--- src/rtl/bit_serializer_pkg.sv ---
// Shared state encodings for the serializer and the downstream "10010" detector.
package bit_serializer_pkg;

    // Serializer control states
    typedef enum logic [1:0] {
        SER_IDLE  = 2'b00,
        SER_SHIFT = 2'b01,
        SER_GAP   = 2'b10
    } ser_state_t;

    // Detector progress through "10010"; DET_S5 means the full pattern was just seen
    typedef enum logic [2:0] {
        DET_S0 = 3'd0,
        DET_S1 = 3'd1,
        DET_S2 = 3'd2,
        DET_S3 = 3'd3,
        DET_S4 = 3'd4,
        DET_S5 = 3'd5
    } det_state_t;

    // Width of the inter-word gap counter (GAP up to 15)
    localparam int GAP_CW = 4;

endpackage

--- src/rtl/bit_serializer.sv ---
// Parallel-to-serial feeder: takes words over valid/ready and shifts them out
// one bit per clock, with an optional fixed idle gap after every word.
module bit_serializer
    import bit_serializer_pkg::*;
#(
    parameter int WIDTH     = 8,
    parameter int GAP       = 0,
    parameter int MSB_FIRST = 1
)
(
    input  logic                      ck,
    input  logic                      rs,
    input  logic [WIDTH-1:0]          din,
    input  logic                      din_valid,
    output logic                      din_ready,
    output logic                      s_out,
    output logic                      s_valid,
    output logic                      busy,
    output logic [$clog2(WIDTH)-1:0]  bit_cnt
);

    localparam int                CW       = $clog2(WIDTH);
    localparam logic [CW-1:0]     LAST_BIT = CW'(WIDTH - 1);
    localparam logic [GAP_CW-1:0] GAP_LOAD = (GAP > 0) ? GAP_CW'(GAP - 1) : '0;

    ser_state_t        state;
    ser_state_t        state_nxt;
    logic [WIDTH-1:0]  shreg;
    logic [WIDTH-1:0]  shreg_nxt;
    logic [WIDTH-1:0]  shifted;
    logic [CW-1:0]     cnt_nxt;
    logic [GAP_CW-1:0] gap_cnt;
    logic [GAP_CW-1:0] gap_nxt;
    logic              last_bit;
    logic              take;

    assign last_bit = (bit_cnt == LAST_BIT);
    // din_ready is decoded from registered state only, so this is not a loop
    assign take     = din_valid & din_ready;
    // The bit on s_out is always at the leaving end; shift toward it
    assign shifted  = (MSB_FIRST != 0) ? {shreg[WIDTH-2:0], 1'b0}
                                       : {1'b0, shreg[WIDTH-1:1]};

    // Next-state and datapath update
    always_comb begin
        state_nxt = state;
        shreg_nxt = shreg;
        cnt_nxt   = bit_cnt;
        gap_nxt   = gap_cnt;
        case (state)
            SER_IDLE: begin
                if (take) begin
                    shreg_nxt = din;
                    cnt_nxt   = '0;
                    state_nxt = SER_SHIFT;
                end
            end
            SER_SHIFT: begin
                if (!last_bit) begin
                    shreg_nxt = shifted;
                    cnt_nxt   = bit_cnt + 1'b1;
                end else if (GAP > 0) begin
                    shreg_nxt = shifted;
                    cnt_nxt   = '0;
                    gap_nxt   = GAP_LOAD;
                    state_nxt = SER_GAP;
                end else if (take) begin
                    // Back-to-back reload: next word's first bit follows with no bubble
                    shreg_nxt = din;
                    cnt_nxt   = '0;
                end else begin
                    shreg_nxt = shifted;
                    cnt_nxt   = '0;
                    state_nxt = SER_IDLE;
                end
            end
            SER_GAP: begin
                if (gap_cnt == '0) begin
                    state_nxt = SER_IDLE;
                end else begin
                    gap_nxt = gap_cnt - 1'b1;
                end
            end
            default: begin
                // Unused encoding: recover to IDLE
                state_nxt = SER_IDLE;
                cnt_nxt   = '0;
                gap_nxt   = '0;
            end
        endcase
    end

    // State, shift register and counters; reset discards any word in flight
    always_ff @(posedge ck or negedge rs) begin
        if (!rs) begin
            state   <= SER_IDLE;
            shreg   <= '0;
            bit_cnt <= '0;
            gap_cnt <= '0;
        end else begin
            state   <= state_nxt;
            shreg   <= shreg_nxt;
            bit_cnt <= cnt_nxt;
            gap_cnt <= gap_nxt;
        end
    end

    // Moore output decode from registered state only
    always_comb begin
        s_out     = 1'b0;
        s_valid   = 1'b0;
        din_ready = 1'b0;
        busy      = (state != SER_IDLE);
        case (state)
            SER_IDLE: begin
                din_ready = 1'b1;
            end
            SER_SHIFT: begin
                s_valid   = 1'b1;
                s_out     = (MSB_FIRST != 0) ? shreg[WIDTH-1] : shreg[0];
                din_ready = (GAP == 0) && last_bit;
            end
            default: begin
                din_ready = 1'b0;
            end
        endcase
    end

endmodule
--- config.mk ---
export PLATFORM = asap7
export DESIGN_NAME = bit_serializer
export DESIGN_NICKNAME = d
export VERILOG_FILES = /design/src/rtl/bit_serializer_pkg.sv /design/src/rtl/bit_serializer.sv
export SDC_FILE = /design/constraint.sdc
export NUM_CORES = 1
export LEC_CHECK = 0
export BUFFER_PORTS_ARGS = -buffer_cell BUFx2_ASAP7_75t_R
export CAP_MARGIN = 20
export CORE_AREA = 2 2 6.8 7
export CORNER = TC
export DETAILED_ROUTE_END_ITERATION = 8
export DIE_AREA = 0 0 8.8 9
export PLACE_DENSITY = 0.69
export REMOVE_ABC_BUFFERS = 1
export SYNTH_ARGS = -nofsm -noshare
export SYNTH_HDL_FRONTEND = slang
export SYNTH_SLANG_ARGS = --single-unit
--- constraint.sdc ---
# times in ps, capacitances in fF
create_clock -name ck -period 630 [get_ports ck]
set_input_delay 0 -clock ck [delete_from_list [all_inputs] [get_ports ck]]
set_output_delay 0 -clock ck [all_outputs]
set_load 10 [all_outputs]
; Word-level counts from Yosys, hierarchy flattened
; Index checks and enable logic that the tools add are counted.
[classes]
addsub = 2
n_eq_ne = 8
muxes = 17
n_bitwise = 3
n_reduce_logical = 9
[ops]
columns = operator, count
row1 = $mux 8, 3
row2 = $pmux 8 s2, 1
row3 = $ne 2x2->1 const B, 5
row4 = $pmux 3 s3, 1
row5 = $mux 2, 4
row6 = $pmux 4 s2, 1
row7 = $mux 3, 2
row8 = $pmux 2 s3, 1
row9 = $reduce_and 2->1, 3
row10 = $logic_not 4->1, 1
row11 = $mux 4, 1
row12 = $reduce_and 4->1, 1
row13 = $reduce_bool 2->1, 2
row14 = $sub 4x1->4 const B, 1
row15 = $add 3x1->3 const B, 1
row16 = $eq 3x3->1 const B, 1
row17 = $eq 2x1->1 const B, 1
row18 = $eq 2x2->1 const B, 1
row19 = $logic_not 2->1, 1
row20 = $mux 1, 2
row21 = $not 1->1, 2
row22 = $pmux 1 s2, 1
row23 = $reduce_or 2->1, 1
row24 = $and 1x1->1, 1
[totals]
ff_bits = 17
output_inout_bits = 7
word_cells = 43

; Depth between registers and ports, before layout
; Gate-level depths: netlist of run 1.
[depth]
word_depth = 6
ltp_mapped = 5
ltp_nobuf = 3

; Worst setup path after synthesis of run 1
; OpenSTA, ideal clock, no wires.
[synth_timing]
path_type = flip-flop to flip-flop
from = reg bit_cnt[0]
to = reg shreg[0]
arrival_ps = 211.7
slack_ps = 396.3
path_stages_with_launch = 5
path_buffers = 1
path_cell_list = DFFASRHQNx1 OR3x1 BUFx6f NAND2x1 AO32x1
[synth_via]
elab_chain_len = 6
[synth_lines]
columns = element, line
row1 = from (decl), bit_serializer.sv:19  ; output logic [$clog2(WIDTH)-1:0] bit_cnt
row2 = from (signal assigned), bit_serializer.sv:103  ; bit_cnt <= cnt_nxt;
row3 = $eq 3x3->1 (*), bit_serializer.sv:37  ; assign last_bit = (bit_cnt == LAST_BIT);
row4 = $pmux 1 s2 (*), bit_serializer.sv:114  ; case (state)
row5 = named net din_ready, bit_serializer.sv:15  ; output logic din_ready,
row6 = $and 1x1->1 (*), bit_serializer.sv:39  ; assign take = din_valid & din_ready;
row7 = $mux 8, bit_serializer.sv:67  ; end else if (take) begin
row8 = $mux 8, bit_serializer.sv:59  ; if (!last_bit) begin
row9 = $pmux 8 s2, bit_serializer.sv:50  ; case (state)
row10 = to (signal assigned), bit_serializer.sv:102  ; shreg <= shreg_nxt;
row11 = to (decl), bit_serializer.sv:28  ; logic [WIDTH-1:0] shreg;
; Mark *: on every way through the listed nets, which the timed path passes. The rest lies on a longest branch.
; A chain may end at the register's enable or synchronous reset.

; Worst setup path in the final report of run 1
[layout_timing]
from = reg state[0]
to = out din_ready
[layout_via]
elab_chain_len = 2
[layout_lines]
columns = element, line
row1 = from (decl), bit_serializer.sv:26  ; ser_state_t state;
row2 = from (signal assigned), bit_serializer.sv:101  ; state <= state_nxt;
row3 = $eq 2x1->1 or $logic_not 2->1 (tied branches), bit_serializer.sv:114
row4 = $pmux 1 s2 (*), bit_serializer.sv:114
row5 = to (decl), bit_serializer.sv:15
; Mark *: on every way between the ends. The rest lies on a longest branch, timed or not.

==> impl_metrics.env, run 1 <==
export IMPL_dieArea_um2=79.20
export IMPL_nNetsFinal=124
export IMPL_layout_drive_gt1_share=0.3784
export IMPL_crit_path_max_incr_delay_ps=100
export IMPL_multi_input_area_um2=5.438
export IMPL_root_buffer="BUFx2"
export IMPL_layout_common_cells="BUFx2, DFFASRHQNx1, TIEHIx1, NOR2x1"
export IMPL_clock_power_share=0.086
export IMPL_ant_nets=0
export IMPL_critical_path_class="reg2out"
export IMPL_wl_m2_um=82
export IMPL_synth_seq_cells=12
export IMPL_numCtsBuffers=3
export IMPL_via_per_inst=5.952
export IMPL_diodes=0
export IMPL_nFillCells=143
export IMPL_synth_cell_types=17
export IMPL_cp_start_kind="register"
export IMPL_critical_path_arrival_ps=327
export IMPL_syn_area_per_cell_um2=0.1321
export IMPL_holdBufCountCts=5
export IMPL_syn_area_um2=10.96
export IMPL_drt_pass1_iterations=2
export IMPL_cts_max_level=1
export IMPL_rsz0062_at_grt="false"
export IMPL_cpMaxStageDelayCell="DFFASRHQNx1"
export IMPL_cts_tree="done"
export IMPL_ioPinCount=18
export IMPL_dr_wl_m3_um=118
export IMPL_crit_chain="INVx1, NAND2x1, BUFx2"
export IMPL_start_util=0.5084
export IMPL_power_density_nw_per_um2=10330
export IMPL_p_leak_nw=8.485
export IMPL_fmax_ghz=3.060
export IMPL_areaGrowthSynthToFinish_pct=23.54
export IMPL_fin_setup_tns_ps=0
export IMPL_dpl_cell_area_um2=12.96
export IMPL_cts_sinks=12
export IMPL_drv_cap=0
export IMPL_io_buffers=17
export IMPL_design_core_area_um2=21.56
export IMPL_die_w_um=8.800
export IMPL_p_seq_frac=0.342
export IMPL_ys_seq_area_frac=0.4149
export IMPL_syn_inst=83
export IMPL_grt_overflow=0
export IMPL_relSlewSlack=0.4647
export IMPL_dp_cells=137
export IMPL_hold_path_class="in2reg"
export IMPL_finalHoldViolCount=0
export IMPL_cts_resized=0
export IMPL_cts_setup_buffers=0
export IMPL_grt_pass1_vias=842
export IMPL_critPathRequiredTime_ps=630
export IMPL_status="completed"
export IMPL_seq_area_um2=4.549
export IMPL_dp_hpwl_um=169.3
export IMPL_postRouteWirelength_um=231
export IMPL_gr_usage_all_layers=0.03730
export IMPL_die_y_um=9
export IMPL_fin_crit_ps=326.8
export IMPL_switching_share=0.4697
export IMPL_stdcell_count=145
export IMPL_cp_max_fo=21
export IMPL_design_area_um2=13.54
export IMPL_wl_per_cell_um=1.593
export IMPL_drt_iter0_drc=16
export IMPL_path_clk_slew_ps=22
export IMPL_min_period_over_period=0.5188
export IMPL_gp_congestion=0.5158
export IMPL_clock_path_buffers=2
export IMPL_clock_latency_ps=40
export IMPL_finalSetupViolCount=0
export IMPL_yosys_warnings=1
export IMPL_grt_max_degree=22
export IMPL_switching_power_uw=65.72
export IMPL_route_detailed_drc=0
export IMPL_end_kind="output pin"
export IMPL_p_int_uw=74.19
export IMPL_skew_ps=2.147
export IMPL_ir_drop_mv=3.536
export IMPL_worst_slew_pin_slew_ps=171.3
export IMPL_final_common_cell="BUFx2"
export IMPL_dr_wl_m4_um=19
export IMPL_rows=17
export IMPL_p_comb_frac=0.572
export IMPL_vias=863
export IMPL_drv_slew=0
export IMPL_grt_pass1_wl_um=384
flip-flops by register name, summed over array words and instances, names as in the netlist:
name,flops
bit_cnt,3
state,1
shreg,8
synthesized netlist by cell type:
| library cell | number | share of area |
|---|---|---|
| AND3x1 | 2 | 0.016 |
| OR4x1 | 6 | 0.056 |
| NAND2x1 | 8 | 0.064 |
| OR3x1 | 8 | 0.064 |
| DFFASRHQNx1 | 12 | 0.41 |
| OA211x2 | 7 | 0.074 |
| INVx1 | 5 | 0.020 |
| BUFx6f | 1 | 0.013 |
| XOR2x2 | 1 | 0.015 |
| AND2x2 | 8 | 0.064 |
| AO32x1 | 2 | 0.021 |
| AO21x1 | 4 | 0.032 |
| BUFx3 | 4 | 0.032 |
| NOR2x1 | 10 | 0.080 |
| TIEHIx1 | 1 | 0.0040 |
| BUFx2 | 3 | 0.020 |
| OR4x2 | 1 | 0.011 |
metrics by stage:
step / hold WS, ps / setup WS, ps / util / total power, mW
after floorplan: -21.16 / 220.0 / - / 0.1144
after global placement: 6.180 / 351.6 / 0.6011 / 0.1276
after detailed placement: 6.134 / 348.9 / 0.6011 / 0.1285
after CTS: 2.037 / 307.9 / 0.6281 / 0.1408
after global routing: 1.389 / 290.2 / 0.6281 / 0.1451
final: 2.610 / 303.2 / 0.6281 / 0.1399
layer usage:
| layer | vias to the layer above | part of all wire | track usage |
|---|---|---|---|
| M7 | - | 0 | 0 |
| M6 | 0 | 0 | 0 |
| M5 | 0 | 0.043 | 0.01605 |
| M4 | 12 | 0.082 | 0.01231 |
| M3 | 61 | 0.51 | 0.07836 |
| M2 | 463 | 0.35 | 0.07426 |
| M1 | 327 | - | - |
final timing paths:
kind	startpoint	end	slack (ps)	cells past startpoint
max in group asynchronous	rs	bit_cnt[2]$_DFFE_PN0P_	609	4
worst min register to register	bit_cnt[0]$_DFFE_PN0P_	bit_cnt[0]$_DFFE_PN0P_	79	1
min in group asynchronous	rs	shreg[5]$_DFFE_PN0P_	3	4
worst min-delay path	din_valid	state[0]$_DFFE_PN0P_	3	2
worst max register to register	state[0]$_DFFE_PN0P_	shreg[1]$_DFFE_PN0P_	343	3
worst max-delay path	state[0]$_DFFE_PN0P_	din_ready	303	3
final cells by class:
| type | count | share of cell area |
|---|---|---|
| tie cells | 12 | 0.03875 |
| well taps | 34 | 0.07320 |
| flip-flops and latches | 12 | 0.3358 |
| clock buffers | 3 | 0.01615 |
| inverters | 5 | 0.01615 |
| multi-input cells | 57 | 0.4015 |
| repair buffers | 22 | 0.1184 |
kinds of logic (layout without fill, tap and decap cells):
family / count (synthesis) / count (layout) / share of synthesized area
AOI/OAI and AO/OA: 13 / 13 / 0.1277
other: 1 / 12 / 0.003989
xor gates and xnor gates: 1 / 1 / 0.01463
DFF: 12 / 12 / 0.4149
and+or+nand+nor: 43 / 43 / 0.3537
buffers and inverters: 13 / 30 / 0.08511
worst max-delay path, delay by kind of cell (launching register included):
family,cells,cell delay (ps)
simple gates,1,43
flops,1,100
buf+inv,2,138
power groups by stage:
stage          Combinational [mW]  Sequential (mW)  Clock [mW]
4_1_cts                    0.0807           0.0479      0.0122
3_5_place_dp               0.0799           0.0485           0
6_report                   0.0800           0.0479      0.0121
2_1_floorplan              0.0672           0.0471           0
3_3_place_gp               0.0792           0.0485           0
5_1_grt                    0.0836           0.0486      0.0129
No activity file was read; power rests on OpenSTA's default activity.
==> run 2: changes to the inputs <==
--- a/config.mk
+++ b/config.mk
@@ -5,6 +5,7 @@
 export SDC_FILE = /design/constraint.sdc
 export NUM_CORES = 1
 export LEC_CHECK = 0
+export ABC_AREA = 1
 export BUFFER_PORTS_ARGS = -buffer_cell BUFx2_ASAP7_75t_R
 export CAP_MARGIN = 20
 export CORE_AREA = 2 2 6.8 7
==> constraint.sdc (replaced) <==
# times in ps, capacitances in fF
create_clock -name ck -period 280 [get_ports ck]
set_input_delay 0 -clock ck [delete_from_list [all_inputs] [get_ports ck]]
set_output_delay 0 -clock ck [all_outputs]
set_load 10 [all_outputs]
==> impl_metrics.env, run 2 <==
export IMPL_top_register="shreg"
export IMPL_syn_area_um2=10.34
export IMPL_numCtsBuffers=3
export IMPL_stdcell_count=155
export IMPL_top_regs="shreg: 8 flops, bit_cnt: 3 flops, state: 1 flops"
export IMPL_synth_ff_type="DFFASRHQNx1"
export IMPL_largest_register_ffs=8
export IMPL_cts_tree="done"
export IMPL_yosysTopAreaCell="DFFASRHQNx1"
export IMPL_grt_max_degree=13
export IMPL_via_per_inst=5.155
export IMPL_fmax_ghz=3.753
export IMPL_synth_seq_cells=12
export IMPL_finalSetupViolCount=0
export IMPL_path_clk_slew_ps=21
export IMPL_min_from="din_valid"
export IMPL_drv_slew=0
export IMPL_ioPinCount=18
export IMPL_grt_pass1_wl_um=367
export IMPL_layout_drive_gt1_share=0.3884
export IMPL_syn_inst=74
export IMPL_async_reset_ff_frac=1.000
export IMPL_nNetsFinal=134
export IMPL_ant_nets=0
export IMPL_grtUsagem2=0.07564
export IMPL_final_common_cell="BUFx2"
export IMPL_ys_top_cells_by_area="DFFASRHQNx1, AOI21x1, OAI21x1, AND3x1, INVx1"
export IMPL_dp_hpwl_um=162.6
export IMPL_cts_setup_buffers=0
export IMPL_relSlewSlack=0.6427
export IMPL_ys_seq_area_frac=0.4401
export IMPL_rsz0062_at_grt="false"
export IMPL_p_leak_nw=9.527
export IMPL_drt_iter0_drc=19
export IMPL_start_util=0.4794
export IMPL_cp_max_fo=9
export IMPL_crit_chain="AOI21x1, INVx5, BUFx2"
export IMPL_dieArea_um2=79.20
export IMPL_synth_cell_types=19
export IMPL_hold_ws_ps=2.582
export IMPL_rows=17
export IMPL_min_to="state[0]$_DFFE_PN0P_"
export IMPL_diodes=0
export IMPL_design_core_area_um2=21.56
export IMPL_critPathRequiredTime_ps=280
export IMPL_synth_top_area_frac=0.4401
export IMPL_grt_use_m3=0.06762
export IMPL_cts_max_level=1
export IMPL_critical_path_class="reg2out"
export IMPL_gr_usage_all_layers=0.03632
export IMPL_seq_area_um2=4.549
export IMPL_r2r_slack_ps=25
export IMPL_end_kind="output pin"
export IMPL_route_detailed_drc=0
export IMPL_worstRegToRegCells=4
export IMPL_die_w_um=8.800
export IMPL_holdBufCountCts=18
export IMPL_gp_congestion=0.4831
export IMPL_postRouteWirelength_um=222
export IMPL_drt_pass1_iterations=2
export IMPL_regToRegEndpoint="bit_cnt[2]$_DFFE_PN0P_"
export IMPL_yosys_top_cells_count="AOI21x1, DFFASRHQNx1, INVx1, AND3x1, OAI21x1"
export IMPL_cts_resized=0
export IMPL_io_buffers=17
export IMPL_worstReg2RegStart="state[0]$_DFFE_PN0P_"
export IMPL_areaGrowthSynthToFinish_pct=38.93
export IMPL_hold_depth=3
export IMPL_die_y_um=9
export IMPL_fin_crit_ps=266.4
export IMPL_cts_sinks=12
export IMPL_crit_family="flip-flops"
export IMPL_grt_busiest_layer="M2"
export IMPL_dp_cells=134
export IMPL_status="completed"
export IMPL_skew_ps=2.266
export IMPL_vias=799
export IMPL_nFillCells=131
export IMPL_power_density_nw_per_um2=22850
export IMPL_grt_pass1_vias=772
export IMPL_grt_overflow=0
export IMPL_clock_path_buffers=2
export IMPL_critical_path_arrival_ps=266
export IMPL_worst_slew_pin_slew_ps=114.3
export IMPL_grt_use_m4=0.01591
export IMPL_post_synth_top_count_cell="AOI21x1"
export IMPL_multi_input_area_um2=4.739
export IMPL_layout_common_cells="BUFx2, AOI21x1, DFFASRHQNx1, TIEHIx1, INVx1"
export IMPL_power_uw=328.2
export IMPL_syn_area_per_cell_um2=0.1397
export IMPL_crit_path_max_incr_delay_ps=94
export IMPL_cp_start_kind="register"
export IMPL_drv_cap=0
export IMPL_min_period_over_period=0.9516
export IMPL_crit_buf_inv=2
export IMPL_clock_latency_ps=41
export IMPL_root_buffer="BUFx2"
export IMPL_hold_path_class="in2reg"
export IMPL_ir_drop_mv=9.864
export IMPL_cpMaxStageDelayCell="DFFASRHQNx1"
export IMPL_cp_num_cells=3
export IMPL_yosys_warnings=1
export IMPL_wl_per_cell_um=1.432
export IMPL_finalHoldViolCount=0
[run 2: changes by cell type in the layout (fill, tap and decap cells not counted), moves of 6 or more]
cell,delta
AOI21x1,+16
OR4x1,-6
BUFx2,+13
OA211x2,-7
NOR2x1,-7
OAI21x1,+7
OR3x1,-8
AND2x2,-7
INVx1,+6
[run 2: layout make-up]
type,count,share of cell area
multi-input cells,44,0.3299
inverters,14,0.04873
well taps,34,0.06904
repair buffers,36,0.1838
flip-flops and latches,12,0.3168
clock buffers,3,0.01523
tie cells,12,0.03655
[run 2: worst reg2reg max path: cells and delay by family, from the launching register on]
family,cells,stage delay [ps]
DFF,1,94
and+or+nand+nor,1,62
AOI/OAI and AO/OA,2,57
buffers and inverters,1,29
[run 2: cell families after synthesis]
kind of cell    synth area share
buf+inv                  0.09732
simple gates              0.1467
flops                     0.4401
compound gates            0.3117
other cells             0.004231
[run 2: metal layers]
layer	share of wire	vias up	wire, um
M6	0	0	0
M1	-	324	-
M4	0.077	16	17
M2	0.37	420	82
M7	0	-	0
M3	0.48	37	107
M5	0.063	2	14
[run 2: worst max-delay path by stage]
stage               slack [ps]                endpoint                  from
floorplan                  -32  bit_cnt[2]$_DFFE_PN0P_  state[0]$_DFFE_PN0P_
CTS                         14               din_ready  state[0]$_DFFE_PN0P_
global route                 5               din_ready  state[0]$_DFFE_PN0P_
detailed placement          28    shreg[2]$_DFFE_PN0P_  state[0]$_DFFE_PN0P_
global placement            32  bit_cnt[2]$_DFFE_PN0P_  state[0]$_DFFE_PN0P_
finish                      14               din_ready  state[0]$_DFFE_PN0P_
[run 2: power by group]
part           switching, mW  internal, mW
clock                 0.0158        0.0111
sequential            0.0206        0.0813
combinational          0.136        0.0636
[run 2: through the flow]
stage	utilization	setup TNS (ps)	setup WS (ps)	cell area, um2
after floorplan	-	-241.5	-32.50	10.51
after global placement	0.5950	0	31.93	12.83
after detailed placement	0.5950	0	27.54	12.83
after CTS	0.6660	0	14.07	14.36
after global routing	0.6660	0	5.402	14.36
final	0.6660	0	13.55	14.36
==> run 3: changes to the inputs <==
--- a/config.mk
+++ b/config.mk
@@ -5,14 +5,13 @@
 export SDC_FILE = /design/constraint.sdc
 export NUM_CORES = 1
 export LEC_CHECK = 0
-export ABC_AREA = 1
 export BUFFER_PORTS_ARGS = -buffer_cell BUFx2_ASAP7_75t_R
 export CAP_MARGIN = 20
-export CORE_AREA = 2 2 6.8 7
+export CORE_AREA = 2 2 6.2 8
 export CORNER = TC
 export DETAILED_ROUTE_END_ITERATION = 8
-export DIE_AREA = 0 0 8.8 9
-export PLACE_DENSITY = 0.69
+export DIE_AREA = 0 0 8.2 10
+export PLACE_DENSITY = 0.68
 export REMOVE_ABC_BUFFERS = 1
 export SYNTH_ARGS = -nofsm -noshare
 export SYNTH_HDL_FRONTEND = slang
==> impl_metrics.env, run 3 (same netlist as run 1, synthesis figures left out) <==
export IMPL_status="completed"
export IMPL_cts_max_level=1
export IMPL_grt_overflow=0
export IMPL_ant_nets=0
export IMPL_finalSetupViolCount=0
export IMPL_final_common_cell="BUFx2"
export IMPL_route_detailed_drc=0
export IMPL_critical_path_class="reg2out"
export IMPL_dp_cells=148
export IMPL_place_ws_ps=49.58
export IMPL_drt_iter0_drc=24
export IMPL_clock_latency_ps=40
export IMPL_design_core_area_um2=23.27
export IMPL_die_w_um=8.200
export IMPL_cp_start_kind="register"
export IMPL_fmax_ghz=4.057
export IMPL_critPathRequiredTime_ps=280
export IMPL_critical_path_arrival_ps=246
export IMPL_start_util=0.4712
export IMPL_dieArea_um2=82.00
export IMPL_root_buffer="BUFx2"
export IMPL_design_area_um2=13.97
export IMPL_ioPinCount=18
export IMPL_vias=863
export IMPL_drv_slew=0
export IMPL_end_kind="output pin"
export IMPL_numCtsBuffers=3
export IMPL_io_buffers=17
export IMPL_hold_ws_ps=0.003962
export IMPL_worstRegToRegCells=3
export IMPL_grt_max_degree=22
export IMPL_cts_sinks=12
export IMPL_cts_tree="done"
export IMPL_grt_pass1_vias=837
export IMPL_gp_congestion=0.4950
export IMPL_drv_cap=0
export IMPL_top_register="shreg"
export IMPL_grt_pass1_wl_um=376
export IMPL_fin_setup_tns_ps=0
export IMPL_rsz0062_at_grt="false"
export IMPL_seq_area_um2=4.549
export IMPL_critPathLaunch="bit_cnt[0]$_DFFE_PN0P_"
export IMPL_power_uw=317.8
export IMPL_layout_drive_gt1_share=0.3894
export IMPL_top_regs="shreg: 8 flops, bit_cnt: 3 flops, state: 1 flops"
export IMPL_min_period_over_period=0.8802
export IMPL_via_per_inst=5.568
export IMPL_nNetsFinal=126
export IMPL_path_clk_slew_ps=21
export IMPL_areaGrowthSynthToFinish_pct=27.40
export IMPL_wl_per_cell_um=1.490
export IMPL_diodes=0
export IMPL_fin_crit_ps=246.5
export IMPL_r2r_slack_ps=48
export IMPL_nFillCells=158
export IMPL_clock_path_buffers=2
export IMPL_fin_ws_ps=33.53
export IMPL_crit_path_end="din_ready"
export IMPL_dp_hpwl_um=177.5
export IMPL_finalHoldViolCount=0
export IMPL_relSlewSlack=0.7623
export IMPL_layout_common_cells="BUFx2, DFFASRHQNx1, TIEHIx1, NOR2x1"
export IMPL_dpl_cell_area_um2=13.46
export IMPL_p_leak_nw=8.853
export IMPL_worst_slew_pin_slew_ps=76.07
export IMPL_postRouteWirelength_um=231
export IMPL_stdcell_count=155
export IMPL_rows=21
export IMPL_drt_pass1_iterations=3
export IMPL_multi_input_area_um2=5.438
export IMPL_regToRegEndpoint="shreg[4]$_DFFE_PN0P_"
export IMPL_die_y_um=10
export IMPL_largest_register_ffs=8
export IMPL_cp_max_fo=11
export IMPL_power_density_nw_per_um2=22750
export IMPL_skew_ps=2.540
export IMPL_ir_drop_mv=9.566
export IMPL_worstReg2RegStart="bit_cnt[0]$_DFFE_PN0P_"
export IMPL_final_util=0.6003
export IMPL_cts_resized=0
export IMPL_hold_path_class="in2reg"
export IMPL_gr_usage_all_layers=0.03547
run 3: cell count changes in the layout (fill, tap and decap cells not counted), sizes merged, moves of 8 or more:
cell   change
BUF       -12
AOI21     -16
INV        -9
OR3        +8
run 3: layout make-up:
| class | count | share of cell area |
|---|---|---|
| Tap cell | 42 | 0.08768 |
| Timing Repair Buffer | 24 | 0.1284 |
| Tie cell | 12 | 0.03758 |
| Multi-Input combinational cell | 57 | 0.3894 |
| Clock buffer | 3 | 0.01566 |
| Sequential cell | 12 | 0.3257 |
| Inverter | 5 | 0.01566 |
run 3: worst max-delay path, stage by stage, from the launching register on:
cell         delay (ps)
DFFASRHQNx1          73
OR3x1                62
NAND2x1              26
BUFx2                42
run 3: repair_timing:
| item | 4_1_cts | 5_1_grt |
|---|---|---|
| setup endpoints to repair | 0 | 0 |
| setup buffers | 0 | 0 |
| hold buffers | 4 | 0 |
| endpoints found under the hold margin | 13 | 0 |
run 3: how the worst min path moves through the flow:
stage,from,to,slack [ps],cells after the start
4_1_cts,din[0],shreg[0]$_DFFE_PN0P_,0.1,3
2_1_floorplan,rs,bit_cnt[0]$_DFFE_PN0P_,-21,0
5_1_grt,din[0],shreg[0]$_DFFE_PN0P_,0.2,3
6_report,din[0],shreg[0]$_DFFE_PN0P_,0.004,3
3_5_place_dp,rs,shreg[6]$_DFFE_PN0P_,6,1
3_3_place_gp,rs,shreg[6]$_DFFE_PN0P_,6,1
run 3: routing by layer:
metal	up-vias	GRT usage	wire length, um
M1	331	-	-
M4	16	0.01449	18
M2	461	0.06435	78
M3	55	0.07767	120
M6	0	0	0
M7	-	0	0
M5	0	0.01496	13
run 3: where the power goes:
group,switching (mW),internal [mW]
sequential,0.0207,0.0836
combinational,0.112,0.0745
clock,0.0155,0.0111
total,0.149,0.169
